--- config.mk ---
export PLATFORM = ihp-sg13g2
export DESIGN_NAME = mc_ctrl_flat
export DESIGN_NICKNAME = d
export VERILOG_FILES = /design/src/rtl/mc_ctrl_if.sv /design/src/rtl/mc_ctrl.sv /design/src/flat_wrapper.sv
export SDC_FILE = /design/constraint.sdc
export NUM_CORES = 1
export LEC_CHECK = 0
export ABC_AREA = 1
export BUFFER_PORTS_ARGS = -buffer_cell sg13g2_buf_2
export CORE_AREA = 18 18 81 84
export DETAILED_ROUTE_END_ITERATION = 16
export DIE_AREA = 0 0 99 102
export PLACE_DENSITY = 0.7
export SLEW_MARGIN = 25
export SYNTH_ARGS = -nofsm -noshare
export SYNTH_HDL_FRONTEND = slang
export SYNTH_SLANG_ARGS = --single-unit
--- constraint.sdc ---
create_clock -name clk -period 1 [get_ports clk]
set_input_delay 0.2 -clock clk [delete_from_list [all_inputs] [get_ports clk]]
set_output_delay 0.2 -clock clk [all_outputs]
set_load 0.02 [all_outputs]
--- src/rtl/mc_ctrl_if.sv ---
// Control bundle between the multi-cycle FSM and the MIPS datapath.
// master = controller (decodes IR fields, drives enables/selects); slave = datapath.
interface mc_ctrl_if;
  logic [5:0] op;
  logic [5:0] funct;
  logic       zero;
  logic       ir_wr;
  logic       pc_wr;
  logic [1:0] pc_src;
  logic       mem_wr;
  logic       reg_wr;
  logic [1:0] reg_dst;
  logic [1:0] wd_src;
  logic [1:0] alu_src_a;
  logic [2:0] alu_src_b;
  logic [1:0] ext_op;
  logic [2:0] ALUOp;
  logic [3:0] state;
  logic       done;

  modport master (
    input  op, funct, zero,
    output ir_wr, pc_wr, pc_src, mem_wr, reg_wr, reg_dst, wd_src,
           alu_src_a, alu_src_b, ext_op, ALUOp, state, done
  );

  modport slave (
    output op, funct, zero,
    input  ir_wr, pc_wr, pc_src, mem_wr, reg_wr, reg_dst, wd_src,
           alu_src_a, alu_src_b, ext_op, ALUOp, state, done
  );
endinterface

--- src/rtl/mc_ctrl.sv ---
// Multi-cycle MIPS control FSM: sequences fetch/decode/execute/memory/write-back.
// Moore outputs from state+IR fields; only BRANCH pc_wr follows zero combinationally.
module mc_ctrl (
  input  logic      clk,
  input  logic      reset,
  mc_ctrl_if.master bus
);
  typedef enum logic [3:0] {
    S_FETCH   = 4'd0,  S_DECODE = 4'd1,  S_MEM_ADR = 4'd2,  S_MEM_RD = 4'd3,
    S_MEM_WB  = 4'd4,  S_MEM_WR = 4'd5,  S_R_EXE   = 4'd6,  S_R_WB   = 4'd7,
    S_I_EXE   = 4'd8,  S_I_WB   = 4'd9,  S_BRANCH  = 4'd10, S_JUMP   = 4'd11,
    S_JR      = 4'd12
  } state_t;

  localparam logic [5:0] OP_RTYPE = 6'h00, OP_J   = 6'h02, OP_JAL = 6'h03;
  localparam logic [5:0] OP_BEQ   = 6'h04, OP_ORI = 6'h0d, OP_LUI = 6'h0f;
  localparam logic [5:0] OP_LW    = 6'h23, OP_SW  = 6'h2b;
  localparam logic [5:0] F_SRLV = 6'h06, F_SRAV = 6'h07, F_JR = 6'h08;
  localparam logic [5:0] F_ADDU = 6'h21, F_SUBU = 6'h23, F_AND = 6'h24, F_OR = 6'h25;

  state_t state_q, state_d;
  logic   r_alu, r_jr, is_mem, is_imm, is_beq, is_jump, dec_ok;

  always_ff @(posedge clk) begin
    if (reset) state_q <= S_FETCH;
    else       state_q <= state_d;
  end

  // IR decode; only consumed from DECODE onward, when the IR is stable
  always_comb begin
    r_alu = 1'b0;
    r_jr  = 1'b0;
    if (bus.op == OP_RTYPE) begin
      case (bus.funct)
        F_ADDU, F_SUBU, F_AND, F_OR, F_SRLV, F_SRAV: r_alu = 1'b1;
        F_JR:                                         r_jr  = 1'b1;
        default: ;
      endcase
    end
    is_mem  = (bus.op == OP_LW)  || (bus.op == OP_SW);
    is_imm  = (bus.op == OP_ORI) || (bus.op == OP_LUI);
    is_beq  = (bus.op == OP_BEQ);
    is_jump = (bus.op == OP_J)   || (bus.op == OP_JAL);
    dec_ok  = r_alu || r_jr || is_mem || is_imm || is_beq || is_jump;
  end

  always_comb begin
    state_d = S_FETCH;
    case (state_q)
      S_FETCH:   state_d = S_DECODE;
      S_DECODE: begin
        if      (is_mem)  state_d = S_MEM_ADR;
        else if (r_alu)   state_d = S_R_EXE;
        else if (is_imm)  state_d = S_I_EXE;
        else if (is_beq)  state_d = S_BRANCH;
        else if (is_jump) state_d = S_JUMP;
        else if (r_jr)    state_d = S_JR;
        else              state_d = S_FETCH;
      end
      S_MEM_ADR: state_d = (bus.op == OP_LW) ? S_MEM_RD : S_MEM_WR;
      S_MEM_RD:  state_d = S_MEM_WB;
      S_R_EXE:   state_d = S_R_WB;
      S_I_EXE:   state_d = S_I_WB;
      default:   state_d = S_FETCH;
    endcase
  end

  assign bus.state = state_q;

  always_comb begin
    bus.ir_wr     = 1'b0;
    bus.pc_wr     = 1'b0;
    bus.pc_src    = 2'd0;
    bus.mem_wr    = 1'b0;
    bus.reg_wr    = 1'b0;
    bus.reg_dst   = 2'd0;
    bus.wd_src    = 2'd0;
    bus.alu_src_a = 2'd0;
    bus.alu_src_b = 3'd0;
    bus.ext_op    = 2'd0;
    bus.ALUOp     = 3'd0;
    bus.done      = 1'b0;
    if (!reset) begin
      case (state_q)
        S_FETCH: begin
          bus.ir_wr     = 1'b1;
          bus.pc_wr     = 1'b1;
          bus.alu_src_b = 3'd1;
        end
        S_DECODE: begin
          bus.alu_src_b = 3'd3;
          bus.ext_op    = 2'd1;
          bus.done      = !dec_ok;
        end
        S_MEM_ADR: begin
          bus.alu_src_a = 2'd1;
          bus.alu_src_b = 3'd2;
          bus.ext_op    = 2'd1;
        end
        S_MEM_WB: begin
          bus.reg_wr = 1'b1;
          bus.wd_src = 2'd1;
          bus.done   = 1'b1;
        end
        S_MEM_WR: begin
          bus.mem_wr = 1'b1;
          bus.done   = 1'b1;
        end
        S_R_EXE: begin
          bus.alu_src_a = 2'd1;
          case (bus.funct)
            F_SUBU: bus.ALUOp = 3'd1;
            F_AND:  bus.ALUOp = 3'd2;
            F_OR:   bus.ALUOp = 3'd3;
            F_SRLV: begin bus.ALUOp = 3'd4; bus.alu_src_a = 2'd2; bus.alu_src_b = 3'd4; end
            F_SRAV: begin bus.ALUOp = 3'd5; bus.alu_src_a = 2'd2; bus.alu_src_b = 3'd4; end
            default: ;
          endcase
        end
        S_R_WB: begin
          bus.reg_wr  = 1'b1;
          bus.reg_dst = 2'd1;
          bus.done    = 1'b1;
        end
        // lui relies on rs=0 so the OR passes imm<<16 straight through
        S_I_EXE: begin
          bus.alu_src_a = 2'd1;
          bus.alu_src_b = 3'd2;
          bus.ALUOp     = 3'd3;
          bus.ext_op    = (bus.op == OP_LUI) ? 2'd2 : 2'd0;
        end
        S_I_WB: begin
          bus.reg_wr = 1'b1;
          bus.done   = 1'b1;
        end
        S_BRANCH: begin
          bus.alu_src_a = 2'd1;
          bus.ALUOp     = 3'd1;
          bus.pc_src    = 2'd1;
          bus.pc_wr     = bus.zero;
          bus.done      = 1'b1;
        end
        S_JUMP: begin
          bus.pc_wr  = 1'b1;
          bus.pc_src = 2'd2;
          bus.done   = 1'b1;
          if (bus.op == OP_JAL) begin
            bus.reg_wr  = 1'b1;
            bus.reg_dst = 2'd2;
            bus.wd_src  = 2'd2;
          end
        end
        S_JR: begin
          bus.pc_wr  = 1'b1;
          bus.pc_src = 2'd3;
          bus.done   = 1'b1;
        end
        default: ;
      endcase
    end
  end
endmodule

--- src/flat_wrapper.sv ---
// flat-port wrapper written by rule: the top's interface ports become plain ports
module mc_ctrl_flat 
  (clk, reset, bus_op, bus_funct, bus_zero, bus_ir_wr, bus_pc_wr, bus_pc_src, bus_mem_wr, bus_reg_wr, bus_reg_dst, bus_wd_src, bus_alu_src_a, bus_alu_src_b, bus_ext_op, bus_ALUOp, bus_state, bus_done);
  mc_ctrl_if bus_i ();
  input  logic clk;
  input  logic reset;
  input wire logic [$bits(bus_i.op)-1:0] bus_op;
  input wire logic [$bits(bus_i.funct)-1:0] bus_funct;
  input wire logic [$bits(bus_i.zero)-1:0] bus_zero;
  output wire logic [$bits(bus_i.ir_wr)-1:0] bus_ir_wr;
  output wire logic [$bits(bus_i.pc_wr)-1:0] bus_pc_wr;
  output wire logic [$bits(bus_i.pc_src)-1:0] bus_pc_src;
  output wire logic [$bits(bus_i.mem_wr)-1:0] bus_mem_wr;
  output wire logic [$bits(bus_i.reg_wr)-1:0] bus_reg_wr;
  output wire logic [$bits(bus_i.reg_dst)-1:0] bus_reg_dst;
  output wire logic [$bits(bus_i.wd_src)-1:0] bus_wd_src;
  output wire logic [$bits(bus_i.alu_src_a)-1:0] bus_alu_src_a;
  output wire logic [$bits(bus_i.alu_src_b)-1:0] bus_alu_src_b;
  output wire logic [$bits(bus_i.ext_op)-1:0] bus_ext_op;
  output wire logic [$bits(bus_i.ALUOp)-1:0] bus_ALUOp;
  output wire logic [$bits(bus_i.state)-1:0] bus_state;
  output wire logic [$bits(bus_i.done)-1:0] bus_done;
  assign bus_i.op = bus_op;
  assign bus_i.funct = bus_funct;
  assign bus_i.zero = bus_zero;
  assign bus_ir_wr = bus_i.ir_wr;
  assign bus_pc_wr = bus_i.pc_wr;
  assign bus_pc_src = bus_i.pc_src;
  assign bus_mem_wr = bus_i.mem_wr;
  assign bus_reg_wr = bus_i.reg_wr;
  assign bus_reg_dst = bus_i.reg_dst;
  assign bus_wd_src = bus_i.wd_src;
  assign bus_alu_src_a = bus_i.alu_src_a;
  assign bus_alu_src_b = bus_i.alu_src_b;
  assign bus_ext_op = bus_i.ext_op;
  assign bus_ALUOp = bus_i.ALUOp;
  assign bus_state = bus_i.state;
  assign bus_done = bus_i.done;
  mc_ctrl u_core (.clk(clk), .reset(reset), .bus(bus_i));
endmodule
==> metrics.md, run 1 <==
| Metric | Value |
|---|---|
| Residual DRC | 0 |
| Clock Sinks | 4 |
| Core ar. | 4010 um2 |
| Fmax | around 800 MHz |
| Clock Path Buffers | 2 |
| Worst slew pin tran | roughly 0.21 ns |
| IO Count | 40 |
| Starting density of the core | ~32% |
| Gr usage total | 5.97% |
| Critical path required time | 0.80 ns |
| Most Crowded Layer GR | Metal2 |
| Yosys cell types | 24 |
| DPL Wire Length | 3200 um |
| Row count | 17 |
| Chip width | 99 um |
| GPL Wtd Cong | 0.493 |
| Fin Setup TNS | -3.59 ns |
| Main synth FF type | dfrbpq_1 |
| Drt total wl | 4380 um |
| Setup repair after global routing missed its margin | yes |
| Synth top area cells | dfrbpq_1 15%, nor2_1 13%, inv_1 10% |
| Final setup fails | 25 |
| H-tree lvl count | 1 |
| R2R Setup Slk | -0.07 ns |
| Crit Path Max Fanout | 4 |
| Yosys top cell by area | dfrbpq_1 |
| Metal2 wire length | 2480 um |
| Final hold viol count | 0 |
| Outcome | complete, but fails checks |
| Die area | 10100 um2 |
| Post-synth top cells | 25 x inv_1, 24 x nor2_1, 18 x nand2_1, 11 x a21oi_1, 10 x nor2_2 |
| CTS tree | done |
| Fin crit period | 1.25 ns |
| Power Density | 227 nW/um2 |
| Clock slew at reported path FFs | 0.03 ns |
| Max reg flops | 4 |
| Seq/Total Area, Yosys | 15.1% |
| Max-fanout violation count | 0 |
| Max Cap Viol | 0 |
| Max VDD drop | 2.97 mV |
| Failing checks | negative setup slack |
| Metal4 global-route usage | 0% |
| Worst path arrival time | 1.05 ns |
| Latest clock arrival within the worst-skew pair | 0.13 ns |
| Root Buffer | buf_2 |
| Fin area | 2490 um2 |
| Synth Area per Inst | 9.36 um2 |
| Final setup margin | -0.246 ns |
| First-pass GRT wire length | 6950 um |
| Metal2 Track Usage GR | 16.3% |
| Vias per cell | 4.92 |
| DR WL Metal4 | 238 um |
| Max-slew violation count | 0 |
| P_leak | 0.111 uW |
| Die Span Y | about 100 um |
| Worst Hold Slack | ~0.42 ns |
| CTS Buf Count | 3 |
| Clock skew | 0.000689 ns |
| Tot Pwr | 566 uW |
| TritonRoute pass-1 iters | 4 |
| Final worst-path cycle share | 125% |
| Nets | 265 |
| Tap cells | 0 |
| WS Path Type | register to primary output |
| Initial antenna violation count | 0 |
| Largest net degree at the start of global routing | 8 |
| Startpoint types | register |
| Yosys Warn Count | 1 |
| Routed WL per cell | 17.6 um |
| Metal3 WL | roughly 1700 um |
| Yosys top cell area share | between 10% and 20% |
| Antenna cells | 0 |
| Count leader, synth | inv_1 |
| Grt ovf | 0 |
| GR Metal3 Demand/Resource | 8.40% |
| Vias in the first global route | 1167 |
| Mapped Area | ~1300 um2 |
| Share of post-route cells with drive strength above 1 | 44.8% |
| Relative slew slack | 91.5% |
| Via count | 1219 |
| Initial DRC count | 54 |
| Endpoint class of the critical path | primary output |
| Synthesized instance count | 139 |
| Routed Antenna Nets | 0 |
| Min-delay worst type | input port to register |
| I/O Buffers | 39 |
| Area delta synth->final | 91.5% |
| Yosys reg bits | 4 |
| Dpl cell area | 2060 um2 |
==> logic make-up (layout without fill, tap and decap cells) <==
logic type | count (synthesis) | after routing | share of synthesized area [%]
buf+inv | 35 | 141 | 16.5
compound gates | 19 | 19 | 14.2
other cells | 1 | 4 | 0.558
flops | 4 | 4 | 15.1
simple gates | 80 | 80 | 53.7
==> layout make-up <==
cell class	count	area (um2)
inverter	31	203
fill	238	1520
clock buffer	3	27.2
multi-input combinational	99	1030
timing repair buffer	107	996
tie	4	29.0
sequential	4	203
==> cells in the final DEF, fill, tap and decap left out, types with 5 or more instances in the layout <==
cell type / count
nor2_1: 13
buf_2: 39
a21oi_1: 5
nand2_1: 12
inv_2: 7
buf_8: 9
nand3_1: 7
nor2_2: 21
a21oi_2: 7
o21ai_1: 5
buf_1: 61
nand2_2: 10
inv_1: 20
nor3_2: 7
==> final timing paths <==
check | from | end | cells after the start
setup / recovery | u_core.bus.state[2] | bus_ext_op[1] | 7
hold / removal | bus_op[3] | u_core.bus.state[1] | 5
setup reg to reg | u_core.bus.state[2] | u_core.bus.state[3] | 8
hold reg to reg | u_core.bus.state[1] | u_core.bus.state[1] | 5
==> worst max-delay path: stages, from the launching register on <==
cell and delay, ns:
dfrbpq_2 0.21, buf_2 0.10, nor2_2 0.10, buf_1 0.10, nand3_1 0.08, buf_4 0.10
nor3_1 0.10, buf_2 0.13
==> power by group <==
part / switching (uW) / internal [uW]
clock network: 35.8 / 58.3
registers: 6.31 / 226
logic: 131 / 108
==> layer usage <==
metal   vias to the layer above  share of wire [%]
Metal5                        -                  0
Metal1                      652                  -
Metal3                       46                 38
Metal4                        0                5.4
Metal2                      521                 57
==> what timing repair did <==
item / in CTS / in global routing
gates resized for setup: 30 / 20
endpoints found under the setup margin: 18 / 25
pin swaps: 16 / 12
setup buffers: 12 / 9
hold buffers: 0 / 0
==> through the flow <==
step / std cells / util, % / worst slack (ns)
global placement: 231 / 51.3 / -0.136
global route: 248 / 62.1 / -0.307
CTS: 246 / 58.3 / -0.192
floorplan: 142 / - / -0.0833
detailed placement: 231 / 51.3 / -0.130
finish: 248 / 62.1 / -0.246
Power figures use the tool's default switching activity.
==> run 2: changes to the inputs <==
--- a/config.mk
+++ b/config.mk
@@ -7,9 +7,9 @@
 export LEC_CHECK = 0
 export ABC_AREA = 1
 export BUFFER_PORTS_ARGS = -buffer_cell sg13g2_buf_2
-export CORE_AREA = 18 18 81 84
+export CORE_AREA = 22 22 85 88
 export DETAILED_ROUTE_END_ITERATION = 16
-export DIE_AREA = 0 0 99 102
+export DIE_AREA = 0 0 107 110
 export PLACE_DENSITY = 0.7
 export SLEW_MARGIN = 25
 export SYNTH_ARGS = -nofsm -noshare
==> run 2 against run 1 <==
Against the previous run:
- the run still ends with negative setup slack unresolved
- maximum frequency is 0.84% higher
- via count increased by 8.9%
- setup slack improved by 0.010 ns
- utilization up 3.4 points
- sequential power about the same
- sequential share of layout area fell by 0.49 points
==> metrics.md, run 2 (synthesized netlist as in run 1, its figures left out) <==
| Metric | Value |
|---|---|
| Most used cell along the critical path | buf_1 |
| Largest net degree at the start of global routing | 7 (-1) |
| Pre-CTS WS | -0.142 ns (-0.0123 ns) |
| Most common cell after layout, fill and taps aside | buf_1 |
| Tot Pwr | 590 uW (+4.3%) |
| Max VDD drop | 2.50 mV (-16%) |
| Most Crowded Layer GR | Metal2 |
| Max-fanout violation count | 0 (unchanged) |
| Routed WL per cell | 20.2 um (+14%) |
| Hold_buf cts | 0 (unchanged) |
| Relative slew slack | 93.5% (+2.0 points) |
| Starting density of the core | 32.2% (-0.25 points) |
| TritonRoute pass-1 iters | 4 (unchanged) |
| Most frequent cells in the layout | 72 x buf_1, 43 x buf_2, 25 x nor2_2 |
| Outcome | complete, but fails checks |
| Area delta synth->final | 104% |
| Max-slew violation count | 0 (unchanged) |
| Max reg flops | 4 (unchanged) |
| CTS tree | done |
| IO Count | 40 (unchanged) |
| GR Metal3 Demand/Resource | 7.36% (-1.0 points) |
| Nets | 280 (+5.7%) |
| GPL Wtd Cong | 0.502 (+1.7%) |
| I/O Buffers | 39 (unchanged) |
| Min-delay worst type | input port to register |
| Crit-path cells | inv_2 > nor2_2 > buf_1 > a22oi_1 > buf_1 > buf_1 > o21ai_1 > buf_2 |
| Root Buffer | buf_2 |
| Residual DRC | 0 (unchanged) |
| DPL Wire Length | 3470 um (+8.4%) |
| Core ar. | 4040 um2 (+0.77%) |
| Via count | 1327 (+8.9%) |
| WS Path Type | register to primary output |
| Clock skew | 0.00343 ns (+0.00274 ns) |
| P_leak | 0.110 uW (-0.61%) |
| Grt ovf | 0 (unchanged) |
| Gr usage total | 5.64% (-0.32 points) |
| Cell count after placement | 235 (+1.7%) |
| Clock slew at reported path FFs | 0.03 ns (about the same) |
| Worst path arrival time | 1.04 ns (about the same) |
| Worst slew pin tran | 0.162 ns (-0.0513 ns) |
| Antenna cells | 0 (unchanged) |
| Final Instance Count excl. Fillers | 263 (+6.0%) |
| Vias per cell | 5.05 (+2.7%) |
| Routed Antenna Nets | 0 (unchanged) |
| Metal3 WL | 1990 um (+20%) |
| Clock Sinks | 4 (unchanged) |
| CTS Buf Count | 3 (unchanged) |
| First-pass GRT wire length | 7450 um (+7.3%) |
| Drt total wl | 5300 um (+21%) |
| Die area | 11800 um2 (+17%) |
| Reg2Reg Depth | 12 (+4) |
| Fin Setup TNS | -3.10 ns (+0.488 ns) |
| Fin crit period | 1.24 ns (-0.0103 ns) |
| Critical path required time | 0.80 ns (about the same) |
| Final setup fails | 21 (-16%) |
| Final setup margin | -0.236 ns (+0.0103 ns) |
| Metal2 wire length | 2920 um (+18%) |
| Vias in the first global route | 1256 (+7.6%) |
| Metal4 global-route usage | 0.408% (+0.41 points) |
| Fmax | 809 MHz (+0.84%) |
| Die Span Y | 110 um (+7.8%) |
| Failing checks | negative setup slack |
| Latest clock arrival within the worst-skew pair | 0.14 ns (about the same) |
| Share of post-route cells with drive strength above 1 | 49.4% (+4.7 points) |
| Setup repair after global routing missed its margin | yes |
| Final Core Density | 65.6% (+3.4 points) |
| Hold Path Stages | 6 (+1) |
| Row count | 17 (unchanged) |
| DR WL Metal4 | 395 um (+66%) |
| Final worst-path cycle share | 124% (-1.0 points) |
| CP max-delay cell | dfrbpq_2 |
| Initial antenna violation count | 0 (unchanged) |
| Power Density | 223 nW/um2 (-1.9%) |
| Final hold viol count | 0 (unchanged) |
| Tap cells | 0 (unchanged) |
| Crit Path Max Fanout | 4 (unchanged) |
| Startpoint types | register |
| H-tree lvl count | 1 (unchanged) |
| Clock Path Buffers | 2 (unchanged) |
| Max incr delay on CP | 0.22 ns (about the same) |
| Initial DRC count | 129 (+140%) |
| Chip width | 107 um (+8.1%) |
| Max Cap Viol | 0 (unchanged) |
| Endpoint class of the critical path | primary output |
| Metal2 Track Usage GR | 15.8% (-0.46 points) |
run 2: timing repair:
action                     CTS  global route
gates resized for setup     30            37
setup endpoints to repair   19            25
pin swaps                    8            26
setup buffers               24            13
run 2: area by class of cell:
class	count	area, um2
inverter	31	212
tie	4	29.0
clock buffer	3	27.2
sequential	4	203
timing repair buffer	122	1100
fill	207	1390
multi-input combinational	99	1070
run 2: worst max-delay path, delay by kind of cell (launching register included):
| kind | cells | cell delay [ns] |
|---|---|---|
| buffers and inverters | 5 | 0.41 |
| DFF | 1 | 0.22 |
| AOI/OAI and AO/OA | 2 | 0.15 |
| and+or+nand+nor | 1 | 0.11 |
run 2: where the power goes:
group	total [uW]	internal, uW	switching [uW]
sequential	232	226	5.94
clock	98.7	58.5	40.2
combinational	259	114	145
total	590	399	191
run 2: layer usage:
metal,up-vias,part of all wire [%]
Metal1,681,-
Metal2,593,55
Metal3,53,37
Metal4,0,7.5
Metal5,-,0
run 2: path summary, 6_finish.rpt:
path	endpoint	slack [ns]	from
min reg2reg	u_core.bus.state[1]	0.56	u_core.bus.state[2]
max reg2reg	u_core.bus.state[2]	-0.15	u_core.bus.state[3]
min	u_core.bus.state[1]	0.47	bus_op[3]
max	bus_reg_wr	-0.24	u_core.bus.state[3]
run 2: metrics by stage:
step / cell area, um2 / hold slack (ns)
global route: 2650 / 0.497
global placement: 2090 / 0.479
finish: 2650 / 0.474
CTS: 2440 / 0.464
detailed placement: 2090 / 0.482
floorplan: 1350 / 0.345
==> run 3: changes to the inputs <==
--- a/config.mk
+++ b/config.mk
@@ -10,7 +10,6 @@
 export CORE_AREA = 22 22 85 88
 export DETAILED_ROUTE_END_ITERATION = 16
 export DIE_AREA = 0 0 107 110
-export PLACE_DENSITY = 0.7
 export SLEW_MARGIN = 25
 export SYNTH_ARGS = -nofsm -noshare
 export SYNTH_HDL_FRONTEND = slang
==> run 3 against run 2 <==
Against the previous run:
- the run still ends with negative setup slack unresolved
- via count decreased by 7.0%
- sequential power about the same
- maximum frequency increased by 3.5%
- non-clock buffer count decreased by 13
- clock skew decreased by 0.0030 ns
- critical path depth up 1
- total power down 5.7%
- die area unchanged
- sequential cell count unchanged
- highest routed layer unchanged
==> metrics.md, run 3 (synthesized netlist as in run 1, its figures left out) <==
| Metric | Value |
|---|---|
| Outcome | complete, but fails checks |
| Failing checks | negative setup slack |
| CP max-delay cell | dfrbpq_2 |
| Most common cell after layout, fill and taps aside | buf_1 |
| Startpoint types | register |
| Drt total wl | 4480 um (-15%) |
| Latest clock arrival within the worst-skew pair | 0.14 ns (about the same) |
| Critical path buffers and inverters | 5 (unchanged) |
| Initial antenna violation count | 0 (unchanged) |
| Metal3 WL | 1720 um (-13%) |
| Max layer used | Metal4 |
| Core ar. | 4040 um2 (unchanged) |
| Power Density | 234 nW/um2 (+5.0%) |
| Crit-path cells | inv_4 > nor2_2 > inv_2 > nor3_2 > inv_2 > nor2_2 > inv_2 > o21ai_1 > buf_2 |
| Initial DRC count | 67 (-48%) |
| Final Instance Count excl. Fillers | 250 (-4.9%) |
| Max incr delay on CP | 0.23 ns (about the same) |
| Routed WL per cell | 17.9 um (-11%) |
| Max-fanout violation count | 0 (unchanged) |
| Routed Antenna Nets | 0 (unchanged) |
| Most frequent cells in the layout | 63 x buf_1, 45 x buf_2, 20 x inv_1 |
| Grt ovf | 0 (unchanged) |
| Max VDD drop | 5.36 mV (+110%) |
| Root Buffer | buf_2 |
| Critical Path Source | u_core.bus.state[2] |
| Vias per cell | 4.94 (-2.2%) |
| Largest net degree at the start of global routing | 7 (unchanged) |
| Largest delay contributor family on the critical path | buffers and inverters |
| Final worst-path cycle share | 119% (-4.2 points) |
| Share of post-route cells with drive strength above 1 | 40.4% (-9.0 points) |
| Area delta synth->final | 82.8% |
| Critical path required time | 0.80 ns (about the same) |
| Worst slew pin tran | 0.160 ns (-0.00188 ns) |
| Die area | 11800 um2 (unchanged) |
| CTS tree | done |
| Relative slew slack | 93.6% (about the same) |
| Clock slew at reported path FFs | 0.03 ns (about the same) |
| Via count | 1234 (-7.0%) |
| WS Path Type | register to primary output |
| I/O Buffers | 39 (unchanged) |
| Hold_buf cts | 0 (unchanged) |
| Chip width | 107 um (unchanged) |
| P_leak | 0.118 uW (+6.9%) |
| Min-delay worst type | input port to register |
| Most used cell along the critical path | inv_2 |
| R2R Setup Slk | 0.03 ns (+0.18 ns) |
| Tot Pwr | 556 uW (-5.7%) |
| Max reg flops | 4 (unchanged) |
| Antenna cells | 0 (unchanged) |
| Max-slew violation count | 0 (unchanged) |
| Residual DRC | 0 (unchanged) |
| Critical Path Stages | 9 (+1) |
| Starting density of the core | 32.2% (unchanged) |
| Clock Path Buffers | 2 (unchanged) |
| Die Span Y | 110 um (unchanged) |
| Metal2 wire length | 2500 um (-14%) |
| Tap cells | 0 (unchanged) |
| IO Count | 40 (unchanged) |
| Crit Path Max Fanout | 5 (+1) |
| Row count | 17 (unchanged) |
| First-pass GRT wire length | 7120 um (-4.5%) |
| Final setup margin | -0.194 ns (+0.0422 ns) |
| Gr usage total | 5.45% (-0.20 points) |
| Fin crit period | 1.19 ns (-0.0422 ns) |
| Reg2Reg Depth | 9 (-3) |
| End point of the critical path | bus_ALUOp[0] |
| Fmax | 838 MHz (+3.5%) |
| GPL Wtd Cong | 0.517 (+3.1%) |
| FF-to-FF End | u_core.bus.state[3] |
| DPL Wire Length | 3720 um (+7.3%) |
| Worst path arrival time | 0.99 ns (-0.05 ns) |
| Clock Sinks | 4 (unchanged) |
| Final setup fails | 21 (unchanged) |
| Final hold viol count | 0 (unchanged) |
| Endpoint class of the critical path | primary output |
| Nets | 267 (-4.6%) |
| Clock skew | 0.000424 ns (-0.00300 ns) |
| Vias in the first global route | 1209 (-3.7%) |
| TritonRoute pass-1 iters | 4 (unchanged) |
| H-tree lvl count | 1 (unchanged) |
| Setup repair after global routing missed its margin | yes |
| Final Core Density | 58.9% (-6.7 points) |
| R2r startpoint | u_core.bus.state[2] |
| Cell count after placement | 232 (-1.3%) |
| DR WL Metal4 | 255 um (-35%) |
| CTS Buf Count | 3 (unchanged) |
| Max Cap Viol | 0 (unchanged) |
## run 3: worst min-delay path by stage
stage	to	from	slack [ns]	depth (start not counted)
finish	u_core.bus.state[2]	reset	0.40	5
global route	u_core.bus.state[3]	reset	0.39	5
CTS	u_core.bus.state[1]	reset	0.36	5
detailed placement	u_core.bus.state[1]	u_core.bus.state[3]	0.48	5
global placement	u_core.bus.state[2]	u_core.bus.state[0]	0.49	5
floorplan	u_core.bus.state[1]	reset	0.35	3
## run 3: metal layers
| layer | GRT usage (%) | up-vias |
|---|---|---|
| Metal3 | 7.39 | 52 |
| Metal5 | 0 | - |
| Metal4 | 0.0408 | 0 |
| Metal1 | - | 658 |
| Metal2 | 15.2 | 524 |
## run 3: what timing repair did
item,CTS,global route
endpoints found under the setup margin,20,25
resized for setup,17,16
setup buffers,10,7
pin swaps,6,11
## run 3: report_power, final
group / internal (uW) / switching [uW] / total, uW
logic: 97.9 / 124 / 222
registers: 226 / 6.88 / 233
clock network: 58.5 / 42.3 / 101
total: 383 / 173 / 556
## run 3: worst register-to-register path, stage by stage, from the launching register on
cell and delay, ns:
dfrbpq_2 0.23, inv_4 0.04, nor2_2 0.07, inv_2 0.04, nor3_2 0.11, inv_2 0.06, buf_2 0.09, nand2_2 0.04
a21oi_2 0.09, a21oi_2 0.07
## run 3: final cells by class
class / instances / area [um2]
clock buffer: 3 / 27.2
fill: 245 / 1660
inverter: 31 / 203
multi-input combinational: 99 / 983
sequential: 4 / 203
tie: 4 / 29.0
timing repair buffer: 109 / 933
## run 3: metrics by stage
step / instance area (um2) / TNS (ns) / setup WS (ns) / hold slack, ns
2_1_floorplan: 1350 / -0.320 / -0.0833 / 0.345
3_3_place_gp: 2060 / -0.732 / -0.148 / 0.488
3_5_place_dp: 2060 / -0.922 / -0.131 / 0.482
4_1_cts: 2250 / -2.58 / -0.182 / 0.361
5_1_grt: 2380 / -4.67 / -0.300 / 0.393
6_report: 2380 / -2.81 / -0.194 / 0.395
